Note: the PDK is modified. The flow below ran on ASAP7 with modified .lib files, in which the cells' delays, pin capacitances and power were randomly rescaled. The results are therefore not those of the original ASAP7. The other PDK files (.lef, .gds, wire RC) are unchanged.

==> src/rtl/line_mem_responder_pkg.sv <==
// Shared definitions for the cache line responder: FSM state encodings,
// line geometry and requester identifiers.
package line_mem_responder_pkg;

  typedef enum logic [1:0] {
    MR_IDLE_STATE = 2'd0,
    MR_BEAT_STATE = 2'd1,
    MR_RESP_STATE = 2'd2
  } mr_state_e;

  localparam int WORDS_PER_LINE = 4;
  localparam int BEAT_W         = 2;
  localparam int LINE_W         = 128;
  localparam int WORD_W         = 32;

  typedef enum logic {
    GRANT_ICACHE = 1'b0,
    GRANT_DCACHE = 1'b1
  } grant_e;

endpackage

==> src/rtl/line_mem_responder_mem_req_arbiter.sv <==
// Two-input round-robin arbiter between icache and dcache requesters.
// The last_grant register only moves when the caller accepts a grant, so a
// request that is seen but not taken does not disturb fairness.
module mem_req_arbiter
  import line_mem_responder_pkg::*;
(
  input  logic   clk,
  input  logic   reset,
  input  logic   i_req,
  input  logic   d_req,
  input  logic   accept,
  output logic   gnt_valid,
  output grant_e gnt_id
);

  grant_e last_q, last_d;

  // Pick the winner; on contention favour the side not granted last.
  always_comb begin
    // NOTE: every output of a combinational block gets a default first, so no
    // path through the branches can leave a value unassigned and infer a latch.
    gnt_valid = i_req | d_req;
    gnt_id    = GRANT_ICACHE;
    last_d    = last_q;
    if (i_req && d_req) begin
      gnt_id = (last_q == GRANT_ICACHE) ? GRANT_DCACHE : GRANT_ICACHE;
    end else if (d_req) begin
      gnt_id = GRANT_DCACHE;
    end
    if (accept && gnt_valid) begin
      last_d = gnt_id;
    end
  end

  // last_grant register; starts at icache so dcache wins the first tie.
  always_ff @(posedge clk) begin
    // NOTE: sequential state uses non-blocking assignments so every register
    // samples the pre-edge values regardless of statement order.
    if (reset) begin
      last_q <= GRANT_ICACHE;
    end else begin
      last_q <= last_d;
    end
  end

endmodule

==> src/rtl/line_mem_responder.sv <==
// Memory-side responder for the icache/dcache line refill/write-back ports.
// Each 128-bit line transfer is split into four 32-bit beats on a
// single-outstanding external word bus; reads are reassembled and returned
// as one line with a one-cycle ready pulse.
// Optional build macro MEMRESP_TIMEOUT_EN adds an ext_ack watchdog and a
// sticky err output.
module line_mem_responder
  import line_mem_responder_pkg::*;
#(
  parameter int ADDR_W         = 20,
  parameter int TIMEOUT_CYCLES = 64
) (
  input  logic                clk,
  input  logic                reset,
  input  logic                i_req,
  input  logic                i_we,
  input  logic [ADDR_W-1:0]   i_addr,
  input  logic [LINE_W-1:0]   i_wdata,
  output logic                i_ready,
  output logic [LINE_W-1:0]   i_rdata,
  input  logic                d_req,
  input  logic                d_we,
  input  logic [ADDR_W-1:0]   d_addr,
  input  logic [LINE_W-1:0]   d_wdata,
  output logic                d_ready,
  output logic [LINE_W-1:0]   d_rdata,
  output logic                ext_valid,
  output logic                ext_we,
  output logic [ADDR_W-1:0]   ext_addr,
  output logic [WORD_W-1:0]   ext_wdata,
  input  logic [WORD_W-1:0]   ext_rdata,
  input  logic                ext_ack,
  output logic                busy
`ifdef MEMRESP_TIMEOUT_EN
  ,
  output logic                err
`endif
);

  localparam logic [BEAT_W-1:0] LAST_BEAT = BEAT_W'(WORDS_PER_LINE - 1);

  mr_state_e           state_q, state_d;
  logic [BEAT_W-1:0]   beat_q, beat_d;
  logic                we_q, we_d;
  logic [ADDR_W-3:0]   base_q, base_d;
  logic [LINE_W-1:0]   wdata_q, wdata_d;
  logic [LINE_W-1:0]   buf_q, buf_d;
  grant_e              gnt_q, gnt_d;

  logic                arb_valid;
  grant_e              arb_id;
  logic                accept;
  logic                resp_state;
  logic                zero_line;
  logic [LINE_W-1:0]   resp_line;

  // Line addresses are always line-aligned; the low word bits are dropped.
  logic                unused_addr_lsbs;
  assign unused_addr_lsbs = ^{i_addr[1:0], d_addr[1:0]};

`ifdef MEMRESP_TIMEOUT_EN
  localparam int CNT_W = $clog2(TIMEOUT_CYCLES + 1);
  localparam logic [CNT_W-1:0] WDOG_LAST = CNT_W'(TIMEOUT_CYCLES - 1);

  logic [CNT_W-1:0]    wdog_q, wdog_d;
  logic                err_q, err_d;
  logic                tout_q, tout_d;
`else
  localparam int unused_timeout_cycles = TIMEOUT_CYCLES;
`endif

  mem_req_arbiter u_arb (
    .clk       (clk),
    .reset     (reset),
    .i_req     (i_req),
    .d_req     (d_req),
    .accept    (accept),
    .gnt_valid (arb_valid),
    .gnt_id    (arb_id)
  );

  // Next-state logic and external beat outputs.
  always_comb begin
    state_d   = state_q;
    beat_d    = beat_q;
    we_d      = we_q;
    base_d    = base_q;
    wdata_d   = wdata_q;
    buf_d     = buf_q;
    gnt_d     = gnt_q;
    accept    = 1'b0;
    ext_valid = 1'b0;
    ext_we    = 1'b0;
    ext_addr  = '0;
    ext_wdata = '0;
`ifdef MEMRESP_TIMEOUT_EN
    wdog_d    = wdog_q;
    err_d     = err_q;
    tout_d    = tout_q;
`endif
    unique case (state_q)
      MR_IDLE_STATE: begin
        if (arb_valid) begin
          accept  = 1'b1;
          gnt_d   = arb_id;
          beat_d  = '0;
          state_d = MR_BEAT_STATE;
          if (arb_id == GRANT_DCACHE) begin
            we_d    = d_we;
            base_d  = d_addr[ADDR_W-1:2];
            wdata_d = d_wdata;
          end else begin
            we_d    = i_we;
            base_d  = i_addr[ADDR_W-1:2];
            wdata_d = i_wdata;
          end
`ifdef MEMRESP_TIMEOUT_EN
          wdog_d = '0;
          tout_d = 1'b0;
`endif
        end
      end

      MR_BEAT_STATE: begin
        // Beat offset lives in the two low address bits only, so the
        // line base never carries.
        ext_valid = 1'b1;
        ext_we    = we_q;
        ext_addr  = {base_q, beat_q};
        ext_wdata = wdata_q[{beat_q, 5'd0} +: WORD_W];
        if (ext_ack) begin
          if (!we_q) begin
            buf_d[{beat_q, 5'd0} +: WORD_W] = ext_rdata;
          end
          beat_d = beat_q + 1'b1;
          if (beat_q == LAST_BEAT) begin
            state_d = MR_RESP_STATE;
          end
`ifdef MEMRESP_TIMEOUT_EN
          wdog_d = '0;
        end else if (wdog_q == WDOG_LAST) begin
          state_d = MR_RESP_STATE;
          err_d   = 1'b1;
          tout_d  = 1'b1;
        end else begin
          wdog_d = wdog_q + 1'b1;
`endif
        end
      end

      MR_RESP_STATE: begin
        state_d = MR_IDLE_STATE;
      end

      default: begin
        state_d = MR_IDLE_STATE;
      end
    endcase
  end

  // State and datapath registers with synchronous reset.
  always_ff @(posedge clk) begin
    if (reset) begin
      state_q <= MR_IDLE_STATE;
      beat_q  <= '0;
      we_q    <= 1'b0;
      base_q  <= '0;
      wdata_q <= '0;
      // NOTE: the line buffer is a flop bank, not a RAM macro, so it is reset
      // like any other register and rdata is defined from the first cycle.
      buf_q   <= '0;
      gnt_q   <= GRANT_ICACHE;
`ifdef MEMRESP_TIMEOUT_EN
      wdog_q  <= '0;
      err_q   <= 1'b0;
      tout_q  <= 1'b0;
`endif
    end else begin
      state_q <= state_d;
      beat_q  <= beat_d;
      we_q    <= we_d;
      base_q  <= base_d;
      wdata_q <= wdata_d;
      buf_q   <= buf_d;
      gnt_q   <= gnt_d;
`ifdef MEMRESP_TIMEOUT_EN
      wdog_q  <= wdog_d;
      err_q   <= err_d;
      tout_q  <= tout_d;
`endif
    end
  end

  // Completion: pulse only the granted side, and only if it still wants it.
  assign resp_state = (state_q == MR_RESP_STATE);
`ifdef MEMRESP_TIMEOUT_EN
  assign zero_line  = we_q | tout_q;
  assign err        = err_q;
`else
  assign zero_line  = we_q;
`endif
  assign resp_line  = zero_line ? '0 : buf_q;
  assign i_ready    = resp_state && (gnt_q == GRANT_ICACHE) && i_req;
  assign d_ready    = resp_state && (gnt_q == GRANT_DCACHE) && d_req;
  assign i_rdata    = i_ready ? resp_line : '0;
  assign d_rdata    = d_ready ? resp_line : '0;
  assign busy       = (state_q != MR_IDLE_STATE);

endmodule
==> config.mk <==
export PLATFORM = asap7
export DESIGN_NAME = line_mem_responder
export DESIGN_NICKNAME = d
export VERILOG_FILES = /design/src/rtl/line_mem_responder_pkg.sv /design/src/rtl/line_mem_responder_mem_req_arbiter.sv /design/src/rtl/line_mem_responder.sv
export SDC_FILE = /design/constraint.sdc
export NUM_CORES = 1
export LEC_CHECK = 0
export ABC_AREA = 1
export BC_NLDM_LIB_FILES = /design/modified/asap7sc7p5t_AO_RVT_FF_nldm_211120.lib /design/modified/asap7sc7p5t_INVBUF_RVT_FF_nldm_220122.lib /design/modified/asap7sc7p5t_OA_RVT_FF_nldm_211120.lib /design/modified/asap7sc7p5t_SIMPLE_RVT_FF_nldm_211120.lib /design/modified/asap7sc7p5t_SEQ_RVT_FF_nldm_220123.lib
export CAP_MARGIN = 25
export CORE_UTILIZATION = 55
export CORNER = BC
export CTS_CLUSTER_DIAMETER = 25
export CTS_CLUSTER_SIZE = 24
export DETAILED_ROUTE_END_ITERATION = 10
export DONT_BUFFER_PORTS = 1
export PLACE_DENSITY = 0.83
export SETUP_SLACK_MARGIN = 30.0
export SYNTH_ARGS = -nofsm -noshare
export SYNTH_HDL_FRONTEND = slang
export SYNTH_HIERARCHICAL = 1
export SYNTH_MINIMUM_KEEP_SIZE = 0
export SYNTH_SLANG_ARGS = --single-unit
==> constraint.sdc <==
# times in ps, capacitances in fF
create_clock -name clk -period 190 [get_ports clk]
set_input_delay 9.5 -clock clk [delete_from_list [all_inputs] [get_ports clk]]
set_output_delay 9.5 -clock clk [all_outputs]
set_load 0.5 [all_outputs]
==> asap7_excerpts/config.mk <==
# From asap7/config.mk (excerpt)
# A value set with ?= is a default, which the design's own settings replace.
export DONT_USE_CELLS          = *x1p*_ASAP7* *xp*_ASAP7*
export DONT_USE_CELLS          += SDF* ICG*
export MIN_ROUTING_LAYER       ?= M2
export MIN_CLK_ROUTING_LAYER   ?= M4
export MAX_ROUTING_LAYER       ?= M7
==> asap7_excerpts/tech.lef <==
# From asap7/lef/asap7_tech_1x_201209.lef (excerpt)
LAYER M2
  TYPE ROUTING ;
  DIRECTION HORIZONTAL ;
  WIDTH 0.018 ;
  PITCH 0.045 0.036 ;
END M2
LAYER M3
  TYPE ROUTING ;
  DIRECTION VERTICAL ;
  PITCH 0.036 ;
  WIDTH 0.018 ;
END M3
LAYER M4
  TYPE ROUTING ;
  DIRECTION HORIZONTAL ;
  PITCH 0.048 ;
  WIDTH 0.024 ;
END M4
LAYER M5
  TYPE ROUTING ;
  DIRECTION VERTICAL ;
  PITCH 0.048 ;
  WIDTH 0.024 ;
END M5
LAYER M6
  TYPE ROUTING ;
  DIRECTION HORIZONTAL ;
  PITCH 0.064 ;
  WIDTH 0.032 ;
END M6
LAYER M7
  TYPE ROUTING ;
  DIRECTION VERTICAL ;
  PITCH 0.064 ;
  WIDTH 0.032 ;
  TYPE ROUTING ;
  DIRECTION VERTICAL ;
END M7
# From asap7/lef/asap7sc7p5t_28_R_1x_220121a.lef (excerpt)
SITE asap7sc7p5t
  CLASS CORE ;
  SIZE 0.054 BY 0.270 ;
END asap7sc7p5t
==> asap7_excerpts/setRC.tcl <==
# From asap7/setRC.tcl (excerpt)
# kohm/um and fF/um, for estimates until the routed wires are extracted.
set_layer_rc -layer M2 -resistance 4.62311E-02 -capacitance 1.84542E-01
set_layer_rc -layer M3 -resistance 3.63251E-02 -capacitance 1.53955E-01
set_layer_rc -layer M4 -resistance 2.03083E-02 -capacitance 1.89434E-01
set_layer_rc -layer M5 -resistance 1.93005E-02 -capacitance 1.71593E-01
set_layer_rc -layer M6 -resistance 1.18619E-02 -capacitance 1.76146E-01
set_layer_rc -layer M7 -resistance 1.25311E-02 -capacitance 1.47030E-01
set_wire_rc -signal -resistance 3.23151E-02 -capacitance 1.73323E-01
set_wire_rc -clock -resistance 5.13971E-02 -capacitance 1.44549E-01
==> asap7_excerpts/modified/cells.lib <==
/* modified .lib: these are not the original PDK's values */
/* An excerpt, not the whole library; the values are the modified ones that the flow read. Cells:
   for some kinds of gate, the type with the most instances after synthesis of run 1. It also covers
   part of the worst setup path after synthesis of run 1. Delay tables are given for some arcs of
   that path, cut to the rows and columns near its slews and loads. Where several tables fit an
   arc's edges, the slowest sets its delay; tables that set no delay on this path are left out.
   Further tables are examples, with their first few index points only. All files have the units and
   conditions of the first. Everything else is left out. */
/* /design/modified/asap7sc7p5t_AO_RVT_FF_nldm_211120.lib (modified) */
library (asap7sc7p5t_AO_RVT_FF_nldm_211120) {
  delay_model : table_lookup;
  capacitive_load_unit (1,ff);
  leakage_power_unit : "1pW";
  time_unit : "1ps";
  voltage_unit : "1V";
  input_threshold_pct_fall : 50;
  input_threshold_pct_rise : 50;
  nom_voltage : 0.77;
  output_threshold_pct_fall : 50;
  output_threshold_pct_rise : 50;
  slew_lower_threshold_pct_fall : 10;
  slew_lower_threshold_pct_rise : 10;
  slew_upper_threshold_pct_fall : 90;
  slew_upper_threshold_pct_rise : 90;
  lu_table_template (delay_template_7x7_x1) {
    variable_1 : input_net_transition;
    variable_2 : total_output_net_capacitance;
  }
  power_lut_template (power_template_7x7_x1) {
    variable_1 : input_transition_time;
    variable_2 : total_output_net_capacitance;
  }
  cell (AOI21x1_ASAP7_75t_R) {
    area : 0.11664;
    leakage_power () {
      value : 96.1432;
    }
    pin (Y) {
      direction : output;
      function : "(!A1 * !B) + (!A2 * !B)";
      timing () {
        related_pin : "A2";
        timing_sense : negative_unate;
        timing_type : combinational;
        cell_rise (delay_template_7x7_x1) {
          index_1 ("10, 20, 40");
          index_2 ("0.36, 0.72");
          values ( \
            "6.52306, 7.37139", \
            "7.89174, 8.89098", \
            "9.87286, 11.077" \
          );
        }
      }
      internal_power () {
        related_pin : "B";
        when : "(!A1 * !A2)";
        rise_power (power_template_7x7_x1) {
          index_1 ("5, 10");
          index_2 ("0.36, 0.72");
          values ( \
            "0.587888, 0.596543", \
            "0.577995, 0.582796" \
          );
        }
      }
    }
    pin (A1) {
      direction : input;
      capacitance : 0.905047;
    }
    pin (A2) {
      direction : input;
      capacitance : 0.795532;
    }
    pin (B) {
      direction : input;
      capacitance : 0.906383;
    }
  }
}
/* /design/modified/asap7sc7p5t_INVBUF_RVT_FF_nldm_220122.lib (modified) */
library (asap7sc7p5t_INVBUF_RVT_FF_nldm_211120) {
  lu_table_template (delay_template_7x7_x1) {
    variable_1 : input_net_transition;
    variable_2 : total_output_net_capacitance;
  }
  cell (BUFx12f_ASAP7_75t_R) {
    area : 0.26244;
    pin (Y) {
      direction : output;
      function : "A";
      timing () {
        related_pin : "A";
        timing_sense : positive_unate;
        timing_type : combinational;
        cell_fall (delay_template_7x7_x1) {
          index_1 ("5, 10, 20");
          index_2 ("5.76, 11.52, 23.04");
          values ( \
            "16.4177, 18.7585, 22.6641", \
            "18.5654, 20.908, 24.8432", \
            "22.5987, 24.9594, 28.9179" \
          );
        }
      }
    }
    pin (A) {
      direction : input;
      capacitance : 1.82122;
    }
  }
  cell (BUFx2_ASAP7_75t_R) {
    area : 0.0729;
    leakage_power () {
      value : 62.6246;
    }
    pin (Y) {
      direction : output;
      function : "A";
    }
    pin (A) {
      direction : input;
      capacitance : 0.403929;
    }
  }
  cell (INVx1_ASAP7_75t_R) {
    area : 0.04374;
    leakage_power () {
      value : 22.5052;
    }
    pin (Y) {
      direction : output;
      function : "!A";
    }
    pin (A) {
      direction : input;
      capacitance : 0.711065;
    }
  }
  cell (INVx4_ASAP7_75t_R) {
    area : 0.08748;
    pin (Y) {
      direction : output;
      function : "!A";
      timing () {
        related_pin : "A";
        timing_sense : negative_unate;
        timing_type : combinational;
        cell_fall (delay_template_7x7_x1) {
          index_1 ("10, 20");
          index_2 ("2.88, 5.76, 11.52");
          values ( \
            "5.2761, 7.28248, 10.5001", \
            "6.63099, 9.24827, 13.2803" \
          );
        }
      }
    }
    pin (A) {
      direction : input;
      capacitance : 2.69703;
    }
  }
}
/* /design/modified/asap7sc7p5t_OA_RVT_FF_nldm_211120.lib (modified) */
library (asap7sc7p5t_OA_RVT_FF_nldm_211120) {
  lu_table_template (delay_template_7x7_x1) {
    variable_1 : input_net_transition;
    variable_2 : total_output_net_capacitance;
  }
  cell (OA21x2_ASAP7_75t_R) {
    area : 0.10206;
    leakage_power () {
      value : 98.2662;
    }
    pin (Y) {
      direction : output;
      function : "(A1 * B) + (A2 * B)";
      timing () {
        related_pin : "B";
        timing_sense : positive_unate;
        timing_type : combinational;
        when : "(A1 * !A2)";
        cell_rise (delay_template_7x7_x1) {
          index_1 ("5, 10, 20, 40");
          index_2 ("1.44, 2.88, 5.76");
          values ( \
            "18.1671, 21.0241, 25.9282", \
            "19.1953, 22.0506, 26.955", \
            "21.2034, 24.0546, 28.963", \
            "24.3186, 27.2441, 32.2256" \
          );
        }
      }
    }
    pin (A1) {
      direction : input;
      capacitance : 0.43285;
    }
    pin (A2) {
      direction : input;
      capacitance : 0.453943;
    }
    pin (B) {
      direction : input;
      capacitance : 0.445425;
    }
  }
}
/* /design/modified/asap7sc7p5t_SIMPLE_RVT_FF_nldm_211120.lib (modified) */
library (asap7sc7p5t_SIMPLE_RVT_FF_nldm_250407) {
  lu_table_template (delay_template_7x7) {
    variable_1 : input_net_transition;
    variable_2 : total_output_net_capacitance;
  }
  power_lut_template (power_template_7x7) {
    variable_1 : input_transition_time;
    variable_2 : total_output_net_capacitance;
  }
  cell (AND3x1_ASAP7_75t_R) {
    area : 0.08748;
    cell_leakage_power : 45.1376;
    leakage_power () {
      value : 45.1376;
    }
    pin (Y) {
      direction : output;
      function : "(A * B * C)";
      timing () {
        related_pin : "B";
        timing_sense : positive_unate;
        timing_type : combinational;
        cell_rise (delay_template_7x7) {
          index_1 ("20, 40");
          index_2 ("0.72, 1.44");
          values ( \
            "18.7961, 21.3031", \
            "21.3883, 23.9629" \
          );
        }
      }
      internal_power () {
        related_pin : "C";
        rise_power (power_template_7x7) {
          index_1 ("5, 10");
          index_2 ("0.72, 1.44");
          values ( \
            "0.575779, 0.591415", \
            "0.558801, 0.574268" \
          );
        }
      }
    }
    pin (A) {
      direction : input;
      capacitance : 0.555324;
    }
    pin (B) {
      direction : input;
      capacitance : 0.52058;
    }
    pin (C) {
      direction : input;
      capacitance : 0.548604;
    }
  }
  cell (NAND2x2_ASAP7_75t_R) {
    area : 0.1458;
    cell_leakage_power : 198.624;
    leakage_power () {
      value : 198.624;
    }
    pin (Y) {
      direction : output;
      function : "(!A) + (!B)";
      timing () {
        related_pin : "A";
        timing_sense : negative_unate;
        timing_type : combinational;
        cell_rise (delay_template_7x7) {
          index_1 ("5, 10, 20");
          index_2 ("1.44, 2.88");
          values ( \
            "10.475, 13.219", \
            "12.7141, 15.4748", \
            "16.6263, 19.9307" \
          );
        }
      }
    }
    pin (A) {
      direction : input;
      capacitance : 1.65828;
    }
    pin (B) {
      direction : input;
      capacitance : 1.75519;
    }
  }
  cell (NOR2x1_ASAP7_75t_R) {
    area : 0.08748;
    cell_leakage_power : 40.8269;
    leakage_power () {
      value : 40.8269;
    }
    pin (Y) {
      direction : output;
      function : "(!A * !B)";
      timing () {
        related_pin : "A";
        timing_sense : negative_unate;
        timing_type : combinational;
        cell_rise (delay_template_7x7) {
          index_1 ("5, 10");
          index_2 ("0.72, 1.44");
          values ( \
            "7.61952, 9.74092", \
            "8.98815, 11.1773" \
          );
        }
      }
    }
    pin (A) {
      direction : input;
      capacitance : 0.795291;
    }
    pin (B) {
      direction : input;
      capacitance : 0.806059;
    }
  }
}
/* /design/modified/asap7sc7p5t_SEQ_RVT_FF_nldm_220123.lib (modified) */
library (asap7sc7p5t_SEQ_RVT_FF_nldm_220123) {
  lu_table_template (delay_template_7x7) {
    variable_1 : input_net_transition;
    variable_2 : total_output_net_capacitance;
  }
  power_lut_template (passive_power_template_7x1) {
    variable_1 : input_transition_time;
  }
  cell (DFFHQNx1_ASAP7_75t_R) {
    area : 0.2916;
    leakage_power () {
      value : 186.866;
    }
    pin (QN) {
      direction : output;
      function : "IQN";
      timing () {
        related_pin : "CLK";
        timing_sense : non_unate;
        timing_type : rising_edge;
        cell_rise (delay_template_7x7) {
          index_1 ("5, 10");
          index_2 ("2.88, 5.76");
          values ( \
            "37.8543, 45.9681", \
            "39.2243, 47.3563" \
          );
        }
      }
    }
    pin (CLK) {
      direction : input;
      capacitance : 0.50635;
      internal_power () {
        when : "(!D * !QN)";
        fall_power (passive_power_template_7x1) {
          index_1 ("5, 10, 20");
          values ( \
            "0.846728, 0.839893, 0.83381" \
          );
        }
      }
    }
    pin (D) {
      direction : input;
      capacitance : 0.602709;
    }
    ff (IQN,IQNN) {
      clocked_on : "CLK";
      next_state : "!D";
    }
  }
}
The following results are with the modified .lib, not the original.
# ---- Cells and area after synthesis of run 1, for the excerpt's cell types
# cell count area_um2
set synth_cell_usage {}
lappend synth_cell_usage {DFFHQNx1 281 81.940}
lappend synth_cell_usage {AOI21x1 281 32.776}
lappend synth_cell_usage {AND3x1 264 23.095}
lappend synth_cell_usage {OA21x2 180 18.371}
lappend synth_cell_usage {INVx1 171 7.480}
lappend synth_cell_usage {BUFx2 137 9.987}
lappend synth_cell_usage {NOR2x1 22 1.925}
lappend synth_cell_usage {BUFx12f 11 2.887}
lappend synth_cell_usage {NAND2x2 3 0.437}
lappend synth_cell_usage {INVx4 1 0.087}
lappend synth_cell_usage {{other types (16)} 572 66.893}
lappend synth_cell_usage {{all cells} 1923 245.877}

# ---- Slew, load and delay along the worst setup path after synthesis of run 1
# Ideal clock, no wire load.
dict set report synth_path_start {
  path_kind {reg2reg}
  launch_clock_arrival_ps 0.0
}
# cell pins edge_in_out input_transition_ps fanout output_load_fF cell_delay_ps
set synth_arcs {}
lappend synth_arcs {DFFHQNx1 {CLK -> QN} {rise -> rise} 0.0 4 3.87 39.3}
lappend synth_arcs {AND3x1 {B -> Y} {rise -> rise} 28.0 1 0.93 20.6}
lappend synth_arcs {BUFx6f {A -> Y} {rise -> rise} 10.3 6 6.32 19.8}
lappend synth_arcs {INVx4 {A -> Y} {rise -> fall} 13.0 7 4.96 7.3}
lappend synth_arcs {BUFx12f {A -> Y} {fall -> fall} 8.7 10 18.18 22.6}
lappend synth_arcs {BUFx12f {A -> Y} {fall -> fall} 17.0 10 7.96 22.3}
lappend synth_arcs {AOI21x1 {A2 -> Y} {fall -> rise} 10.5 1 0.45 6.8}
lappend synth_arcs {OA21x2 {B -> Y} {rise -> rise} 10.5 1 0.60 17.6}
dict set report synth_path_end {
  arrival_ps 156.3
  required_ps 176.5
  setup_slack_ps 20.2
}

The following results are with the modified .lib, not the original.
==> results of run 1 <==
[layout by cell type (no fill, tap or decap), drive strengths merged]
cell type  synthesis  layout
AND2             148     148
AND3             264     265
AND4               3       3
AO21             148     148
AOI21            281     281
AOI211           129     129
BUF              210    1110
DFFHQN           281     281
INV              179     184
NAND2              6       6
NAND3              1       1
NOR2              24      24
NOR3               3       3
OA21             180     180
OAI21              2       2
OAI22             64      64
[flip-flops by register name (all words and copies together), names as in the netlist]
signal        count
state_q           2
wdata_q         128
u_arb/last_q      1
gnt_q             1
beat_q            2
we_q              1
base_q           18
buf_q           128
[report_power, final]
part           switching (mW)  total [mW]  internal [mW]
sequential              0.160        3.05           2.89
combinational           0.929        2.68           1.76
clock                   0.698        1.26          0.558
[kinds of logic after synthesis]
family,share of synthesized area [%]
AO/OA/AOI/OAI,39.14
AND/OR/NAND/NOR,16.23
buffers and inverters,11.31
flip-flops,33.33
[routing by layer]
metal / track usage [%] / part of all wire [%] / up-vias
M7: 0 / 0.64 / -
M5: 4.462 / 9.6 / 32
M6: 0 / 0.15 / 24
M3: 32.35 / 48 / 3494
M2: 33.35 / 25 / 12900
M4: 6.171 / 17 / 923
M1: - / - / 8460
[worst min-delay path, delay by kind of cell]
family,cells,cell delay [ps]
and+or+nand+nor,1,12
AOI/OAI and AO/OA,2,29
buffers and inverters,1,14
[stage by stage]
step	area [um^2]	utilization, %	power [mW]
2_1_floorplan	246.5	-	4.581
3_3_place_gp	239.6	53.88	4.586
3_5_place_dp	239.6	53.88	4.612
4_1_cts	283.2	63.69	6.116
5_1_grt	336.6	75.69	7.040
6_report	336.6	75.69	6.988
[area by class of cell]
cell class                      instances  area (um^2)  area share, %
Multi-Input combinational cell       1254        138.1          41.03
Timing Repair Buffer                 1091        100.4          29.83
Sequential cell                       281        82.00          24.36
Inverter                              179        8.194          2.435
Tap cell                              156        4.549          1.352
Clock buffer                           19        2.697         0.8015
Timing Repair inverter                  4       0.5249         0.1560
Clock inverter                          1       0.1021        0.03033
[timing repair]
item | CTS | global route
endpoints found under the hold margin | 281 | 252
pin swaps | 24 | 34
endpoints found under the setup margin | 591 | 591
gates resized for setup | 131 | 172
cloned | 26 | 47
setup buffers | 20 | 25
hold buffers | 403 | 498
[path summary, 6_finish.rpt]
kind / cells past startpoint / to / slack (ps) / from
setup / recovery: 6 / i_rdata[48] / -77 / state_q[0]
hold / removal: 4 / wdata_q[17] / -47 / d_wdata[17]
setup reg to reg: 8 / wdata_q[54] / -25 / state_q[1]
hold reg to reg: 1 / gnt_q / 38 / gnt_q
==> metrics.yaml, run 1 <==
wl_m3_um: 5040
synth.area.top_cells: "DFFHQNx1 33%, AOI21x1 13%, AND3x1 9.4%, AOI211x1 9.2%, OA21x2 7.5%"
finalCriticalPeriod_ps: 267.0
synthFlopType: "DFFHQNx1"
layout.cells.non_filler: 2985
dieArea_um2: 535.6
drt-total-wl_um: 10550
clockRootBuffer: "BUFx4"
portBuffers: 0
arrival_ps: 258
cp_num_buf_inv: 3
drt_iter0_markers: 730
slew_headroom_pct: 37.38
critPathMaxStageDelay_ps: 42
hp-class: "input pin to flip-flop"
die_h_um: 23.14
syn2layout_area_growth_pct: 36.88
drt-pass1-iter-count: 4
worstPathRequired_ps: 181
place.gp.congestion: 0.6229
hold_viol_final: 148
numCtsBuffers: 15
grt_overflow_total: 0
wl_m2_um: 2663
syn_inst: 1923
drive_above_1_share_pct: 52.53
postRouteAntennaNets: 0
end_kind: "primary output"
clkSinkCount: 281
p_leak_nw: 194.2
status: "finished with violations"
fmax_mhz: 3745
critPathKind: "flip-flop to primary output"
grt_max_degree: 281
tns_ps: -24470
synthArstFlopShare_pct: 0
dp_cells: 1944
pin_count: 648
crit_chain: "INVx2 > NOR2x2 > AND3x4 > BUFx12f > BUFx12f > AND3x4"
crit_path_start_kind: "flip-flop"
syn_area_um2: 245.9
wl_per_cell_um: 3.534
track_usage_pct: 15.66
final_nets: 3161
wl_m4_um: 1749
cts_tree: "done"
hold_slack_ps: -47.37
fillers: 1295
synth_top_area_share_pct: 33.33
clkLatencyLatePin_ps: 93
violations: "hold timing, setup timing"
fp.dieW_um: 23.14
finalSetupViolCount: 568
dp_slack_ps: -32.46
ir_drop_uv: 10310
start_util_pct: 55.30
rsz0062_at_grt: "true"
cpMaxStageDelayCell: "DFFHQNx1"
yosys.area.top_type: "DFFHQNx1"
final.period_utilization_pct: 140.5
syn-num-nets: 2258
grt_pass1_vias: 18570
crit_fanout: 8
synthTopCellsByCount: "281 x AOI21x1, 281 x DFFHQNx1, 264 x AND3x1, 180 x OA21x2, 171 x INVx1"
htree_levels: 1
cp_top_family: "simple AND/OR/NAND/NOR gates"
clk_pin_slew_worst_paths_ps: 38
synth_seq_cells: 281
synth_cell_types: 26
antennaDiodeCount: 0
max-clock-path-buffers: 3
syn_area_per_cell_um2: 0.1279
row_count: 78
slew_violations: 0
drc: 0
vias: 25830
ys_seq_area_share_pct: 33.33
coreArea_um2: 444.7
synth_warnings: 33
vias_per_cell: 8.654
worst_pin_slew_ps: 200.4
grt_pass1_wl_um: 10740
power.density_mw_per_mm2: 20760
hpwl_um: 4747
skew_ps: 4.735
layout_setup_ws_ps: -77.03
maxCapViolCount: 0
Power figures use the tool's default switching activity.
==> run 2: changes to the inputs <==
--- a/config.mk
+++ b/config.mk
@@ -5,7 +5,6 @@
 export SDC_FILE = /design/constraint.sdc
 export NUM_CORES = 1
 export LEC_CHECK = 0
-export ABC_AREA = 1
 export BC_NLDM_LIB_FILES = /design/modified/asap7sc7p5t_AO_RVT_FF_nldm_211120.lib /design/modified/asap7sc7p5t_INVBUF_RVT_FF_nldm_220122.lib /design/modified/asap7sc7p5t_OA_RVT_FF_nldm_211120.lib /design/modified/asap7sc7p5t_SIMPLE_RVT_FF_nldm_211120.lib /design/modified/asap7sc7p5t_SEQ_RVT_FF_nldm_220123.lib
 export CAP_MARGIN = 25
 export CORE_UTILIZATION = 55
@@ -18,6 +17,4 @@
 export SETUP_SLACK_MARGIN = 30.0
 export SYNTH_ARGS = -nofsm -noshare
 export SYNTH_HDL_FRONTEND = slang
-export SYNTH_HIERARCHICAL = 1
-export SYNTH_MINIMUM_KEEP_SIZE = 0
 export SYNTH_SLANG_ARGS = --single-unit
The following results are with the modified .lib, not the original.
==> run 2 against run 1 <==
  * Critical path depth did not move
  * Critical path type unchanged
  * Utilization down 4.4 points
  * First-iteration DRC count is 0.14% lower
  * Register-to-register slack got worse by 23 ps
  * Combinational power shrank 30%
  * Clock skew up 3.9 ps
  * The run still ends with hold timing, setup timing unresolved
  * Largest cell class unchanged
  * Clock power fell by 3%
  * Setup slack got worse by 14 ps
  * Hold slack better by 0.12 ps
  * Via count shrank 5.8%
  * Routed wire length fell by 8.9%
==> metrics.yaml, run 2 <==
pin_count: 648  # unchanged
critPathKind: "flip-flop to primary output"
yosys.area.top_type: "DFFHQNx1"
clk_pin_slew_worst_paths_ps: 28  # -9 ps
rsz0062_at_grt: "true"
worst_pin_slew_ps: 238.8  # +38.38 ps
synth_compound_area_share_pct: 21.42  # -18 points
row_count: 78  # unchanged
grt_max_degree: 132  # -53%
slew_headroom_pct: 25.38  # -12 points
finalSetupViolCount: 590  # +3.9%
finalCriticalPeriod_ps: 280.8  # +13.75 ps
ir_drop_uv: 11330  # +9.9%
coreArea_um2: 445.8  # +0.26%
p_leak_nw: 197.2  # +1.5%
dieArea_um2: 538.1  # +0.47%
crit_chain: "BUFx6f > AND4x1 > NAND2x2 > BUFx6f > BUFx12f > NOR2x1"
max-clock-path-buffers: 3  # unchanged
grt_pass1_vias: 18740  # +0.92%
finalPower_mw: 6.015  # -14%
synth_seq_cells: 280  # -0.36%
syn2layout_area_growth_pct: 28.60
synth_comb_area_leader: "simple AND/OR/NAND/NOR gates"
final.period_utilization_pct: 147.8  # +7.2 points
clkLatencyLatePin_ps: 97  # +4 ps
wl_m3_um: 4696  # -6.8%
hpwl_um: 4715  # -0.68%
drive_above_1_share_pct: 56.08  # +3.6 points
track_usage_pct: 16.25  # +0.59 points
hold_viol_final: 179  # +21%
die_h_um: 23.20  # +0.23%
syn-num-nets: 2399  # +6.2%
synth-xor-area-share_pct: 0  # unchanged
status: "finished with violations"
start_util_pct: 55.44  # +0.14 points
synthFlopType: "DFFHQNx1"
crit_top_cell: "BUFx6f"
critPathMaxStageDelay_ps: 39  # -3 ps
clkSinkCount: 280  # -0.36%
vias: 24350  # -5.8%
crit_fanout: 22  # +14
skew_ps: 8.618  # +3.883 ps
top_layer_used: "M7"
syn_area_per_cell_um2: 0.1197  # -6.4%
end_kind: "primary output"
syn_inst: 2064  # +7.3%
hp-class: "input pin to flip-flop"
most-common-layout-cells: "897 x BUFx2, 278 x DFFHQNx1, 276 x AO21x1"
postRouteAntennaNets: 0  # unchanged
cp_top_family: "buffers and inverters"
cpMaxStageDelayCell: "DFFHQNx1"
drt_iter0_markers: 729  # -0.14%
cts_tree: "done"
fp.dieW_um: 23.20  # +0.23%
slew_violations: 0  # unchanged
ys_seq_area_share_pct: 33.04  # -0.29 points
r2r_slack_ps: -48  # -23 ps
power.density_mw_per_mm2: 18930  # -8.8%
maxCapViolCount: 0  # unchanged
fmax_mhz: 3561  # -4.9%
wl_m4_um: 1670  # -4.5%
final_core_util_pct: 71.29  # -4.4 points
synth-simple-area-share_pct: 32.86  # +17 points
syn_area_um2: 247.1  # +0.51%
wl_m2_um: 2534  # -4.8%
synthTopCellsByCount: "309 x NOR2x1, 280 x DFFHQNx1, 278 x AO21x1, 216 x NAND2x1, 213 x OA211x2"
largestRegisters: "buf_q: 128 flops, wdata_q: 128 flops, base_q: 18 flops"
violations: "hold timing, setup timing"
layout_commonest_cell: "BUFx2"
numCtsBuffers: 15  # unchanged
clockRootBuffer: "BUFx4"
hold_slack_ps: -47.25  # +0.1206 ps
vias_per_cell: 8.292  # -4.2%
grt_pass1_wl_um: 11050  # +2.9%
portBuffers: 0  # unchanged
htree_levels: 1  # unchanged
synth.area.top_cells: "DFFHQNx1 33%, NOR2x1 11%, OA211x2 10%, AO21x1 9.8%, NAND2x1 7.6%"
worstPathRequired_ps: 181  # about the same
synth_fa_ha_area_share_pct: 0  # unchanged
final_nets: 3115  # -1.5%
cp_num_buf_inv: 3  # unchanged
yosysMostFrequentCell: "NOR2x1"
synth_cell_types: 21  # -19%
fillers: 1209  # -6.6%
antennaDiodeCount: 0  # unchanged
synth_top_area_share_pct: 33.04  # -0.29 points
drt-total-wl_um: 9611  # -8.9%
layout_setup_ws_ps: -90.79  # -13.75 ps
drt-pass1-iter-count: 5  # +1
grt_overflow_total: 0  # unchanged
wl_per_cell_um: 3.274  # -7.4%
synth_warnings: 1  # -97%
place.gp.congestion: 0.6269  # +0.64%
arrival_ps: 271  # +14 ps
synthArstFlopShare_pct: 0  # unchanged
crit_path_start_kind: "flip-flop"
drc: 0  # unchanged
==> run 2: where the power goes <==
| group | total [mW] | switching [mW] | internal [mW] |
|---|---|---|---|
| clock network | 1.22 | 0.688 | 0.528 |
| registers | 2.92 | 0.130 | 2.79 |
| logic | 1.88 | 0.575 | 1.31 |
| total | 6.02 | 1.39 | 4.62 |
==> run 2: final cells by class <==
class                   instances  area [um^2]  area share (%)
flip-flops and latches        280        81.68           25.70
multi-input cells            1375        138.6           43.60
repair buffers               1034        87.14           27.42
clock inverters                 1       0.1166         0.03670
clock buffers                  16        2.479          0.7799
inverters                      74        3.295           1.037
well taps                     156        4.549           1.431
==> run 2: routing by layer <==
| metal | up-vias | GRT usage, % |
|---|---|---|
| M7 | - | 0 |
| M6 | 6 | 0 |
| M5 | 12 | 4.997 |
| M4 | 633 | 6.212 |
| M3 | 3441 | 34.14 |
| M2 | 12150 | 33.80 |
| M1 | 8105 | - |
==> run 2: through the flow <==
step	instance area [um^2]	TNS (ps)	worst slack, ps	cells
6_report	317.8	-33183	-90.79	2936
5_1_grt	317.8	-37477	-101.3	2936
4_1_cts	278.4	-27715	-84.14	2432
3_5_place_dp	233.2	-1714	-14.90	1960
3_3_place_gp	233.2	-980.3	-10.44	1960
2_1_floorplan	250.1	-671.6	-7.787	2064
==> run 2: kinds of logic after synthesis <==
logic type	Yosys count
simple gates	846
compound gates	527
buf+inv	411
flops	280
==> run 2: path summary, 6_finish.rpt <==
| path | startpoint | end | cells past startpoint |
|---|---|---|---|
| setup / recovery | state_q[0] | i_rdata[63] | 6 |
| setup reg to reg | state_q[1] | wdata_q[4] | 7 |
| hold reg to reg | buf_q[35] | buf_q[35] | 2 |
| hold / removal | i_wdata[29] | wdata_q[29] | 3 |
==> run 2: worst min-delay path, delay by kind of cell <==
family | cells | cell delay [ps]
buf+inv | 1 | 14
compound gates | 1 | 24
simple gates | 1 | 13
==> run 2: timing repair <==
item / in CTS / in global routing
gates cloned: 34 / 9
hold buffers: 406 / 491
endpoints found under the setup margin: 592 / 592
pin swaps: 8 / 5
setup buffers: 15 / 4
resized for setup: 168 / 39
hold endpoints to repair: 280 / 279
==> run 3: changes to the inputs <==
--- a/config.mk
+++ b/config.mk
@@ -13,7 +13,7 @@
 export CTS_CLUSTER_SIZE = 24
 export DETAILED_ROUTE_END_ITERATION = 10
 export DONT_BUFFER_PORTS = 1
-export PLACE_DENSITY = 0.83
+export PLACE_DENSITY = 0.82
 export SETUP_SLACK_MARGIN = 30.0
 export SYNTH_ARGS = -nofsm -noshare
 export SYNTH_HDL_FRONTEND = slang
The following results are with the modified .lib, not the original.
==> run 3 against run 2 <==
  * Utilization up 1.6 points
  * Sequential share of layout area down 0.58 points
  * Setup slack better by 3.3 ps
  * The flow still finishes with violations (hold timing, setup timing)
==> metrics.yaml, run 3 (synthesis results as in run 2) <==
p_leak_nw: 204.9  # +3.9%
whs_endpoint: "buf_q[18]"
min_from: "reset"
maxCapViolCount: 0  # unchanged
end_kind: "primary output"
final_nets: 3131  # +0.51%
p_comb_share_pct: 31.3  # about the same
use_m2_pct: 33.34  # -0.46 points
finalSetupViolCount: 589  # -0.17%
p_sw_share_pct: 23.17  # about the same
drt_iter0_markers: 772  # +5.9%
crit_top_cell: "BUFx12f"
wl_per_cell_um: 3.335  # +1.9%
fp.dieW_um: 23.20  # unchanged
layout.cells.non_filler: 2952  # +0.54%
grt_overflow_total: 0  # unchanged
ir_drop_uv: 8935  # -21%
fillers: 1237  # +2.3%
postRouteAntennaNets: 0  # unchanged
track_usage_pct: 16.19  # -0.068 points
vias_per_cell: 8.321  # +0.35%
worst_pin_slew_ps: 177.7  # -61.04 ps
layout_setup_ws_ps: -87.51  # +3.281 ps
syn2layout_area_growth_pct: 31.57
cts_tree: "done"
most-common-layout-cells: "902 x BUFx2, 279 x DFFHQNx1, 276 x AO21x1"
dp_slack_ps: -6.043  # +8.853 ps
p_switching_mw: 1.398  # +0.36%
power_report.internal_total_mw: 4.635  # +0.28%
max-clock-path-buffers: 3  # unchanged
m3_usage_pct: 33.84  # -0.30 points
clkSinkCount: 280  # unchanged
coreArea_um2: 445.8  # unchanged
cp_top_family: "buffers and inverters"
drt-pass1-iter-count: 4  # -1
drc: 0  # unchanged
arrival_ps: 268  # -3 ps
row_count: 78  # unchanged
fmax_mhz: 3604  # +1.2%
layout_commonest_cell: "BUFx2"
rr_endpoint: "base_q[10]"
cp_num_buf_inv: 3  # unchanged
grt.m4_usage_pct: 6.841  # +0.63 points
hold_viol_final: 261  # +46%
r2r_start: "state_q[1]"
htree_levels: 1  # unchanged
r2r_slack_ps: -56  # -8 ps
critPathKind: "flip-flop to primary output"
crit_path_start_kind: "flip-flop"
skew_ps: 4.908  # -3.710 ps
drive_above_1_share_pct: 58.55  # +2.5 points
slew_violations: 0  # unchanged
tns_ps: -32237  # +945.9 ps
antennaDiodeCount: 0  # unchanged
dieArea_um2: 538.1  # unchanged
crit_chain: "INVx1 > AND4x1 > NAND2x2 > BUFx12f > BUFx12f > NOR2x1"
final.period_utilization_pct: 146.1  # -1.7 points
slew_headroom_pct: 44.46  # +19 points
hpwl_um: 4607  # -2.3%
p_seq_share_pct: 48.4  # about the same
start_util_pct: 55.44  # unchanged
pin_count: 648  # unchanged
numCtsBuffers: 15  # unchanged
clk_pin_slew_worst_paths_ps: 27  # -2 ps
clockRootBuffer: "BUFx4"
status: "finished with violations"
place.gp.congestion: 0.6073  # -3.1%
place_area_um2: 233.7  # +0.25%
vias: 24560  # +0.90%
die_h_um: 23.20  # unchanged
top_usage_layer: "M3"
worstPathRequired_ps: 181  # about the same
clkLatencyLatePin_ps: 93  # -4 ps
hp-class: "input pin to flip-flop"
crit_fanout: 11  # -50%
pwr-share-clk_pct: 20.3  # about the same
cpMaxStageDelayCell: "DFFHQNx1"
drt-total-wl_um: 9845  # +2.4%
power.density_mw_per_mm2: 18560  # -2.0%
portBuffers: 0  # unchanged
hold_path_depth: 2  # -1
r2r_cells: 8  # +1
largestRegisters: "buf_q: 128 flops, wdata_q: 128 flops, base_q: 18 flops"
grt_pass1_vias: 18860  # +0.65%
stdcell_area_um2: 325.1  # +2.3%
final_core_util_pct: 72.94  # +1.6 points
finalCriticalPeriod_ps: 277.5  # -3.281 ps
rsz0062_at_grt: "true"
grt_pass1_wl_um: 11080  # +0.31%
hold_slack_ps: -69.37  # -22.12 ps
grt_max_degree: 132  # unchanged
violations: "hold timing, setup timing"
critPathMaxStageDelay_ps: 40  # about the same
dp_cells: 1966  # +0.31%
run 3: final cells by class:
cell class              count  area, um^2  area share (%)
clock inverters             1      0.1166         0.03587
well taps                 156       4.549           1.399
multi-input cells        1373       142.0           43.67
inverters                  74       3.281           1.009
flip-flops and latches    280       81.66           25.12
clock buffers              16       2.479          0.7623
repair buffers           1052       91.08           28.01
run 3: repair_timing:
action / CTS / global route
hold buffers: 408 / 493
setup buffers: 19 / 6
setup endpoints to repair: 590 / 593
pin swaps: 6 / 14
gates resized for setup: 216 / 81
endpoints found under the hold margin: 280 / 279
cloned: 30 / 13
run 3: power groups by stage:
| stage | registers, mW | logic (mW) | clock network, mW |
|---|---|---|---|
| floorplan | 2.98 | 1.39 | 0 |
| global placement | 2.99 | 1.16 | 0 |
| detailed placement | 2.99 | 1.17 | 0 |
| CTS | 2.90 | 1.47 | 1.19 |
| global route | 2.93 | 1.91 | 1.25 |
| finish | 2.92 | 1.89 | 1.22 |
run 3: stage by stage:
stage / total power, mW / hold slack (ps)
floorplan: 4.366 / 9.611
global placement: 4.152 / 10.98
detailed placement: 4.163 / 11.23
CTS: 5.559 / -80.51
global route: 6.091 / -75.30
finish: 6.033 / -69.37
run 3: how the worst max path moves through the flow:
stage / start / endpoint / slack [ps] / depth (start not counted)
final: gnt_q / d_rdata[42] / -88 / 6
after global routing: gnt_q / d_rdata[73] / -98 / 6
after CTS: state_q[1] / d_rdata[108] / -77 / 6
after detailed placement: state_q[1] / d_rdata[45] / -6 / 5
after global placement: state_q[1] / d_rdata[103] / -3 / 5
after floorplan: state_q[1] / gnt_q / -8 / 9
run 3: per-layer routing:
metal	part of all wire (%)	wire length, um
M3	49	4821
M2	26	2581
M6	0.010	1
M5	7.1	701
M7	0.16	16
M4	18	1723
run 3: worst register-to-register path, delay by kind of cell (launching register included):
kind	cells	stage delay (ps)
buffers and inverters	4	104
AO/OA/AOI/OAI	2	59
flip-flops	1	38
AND/OR/NAND/NOR	2	38
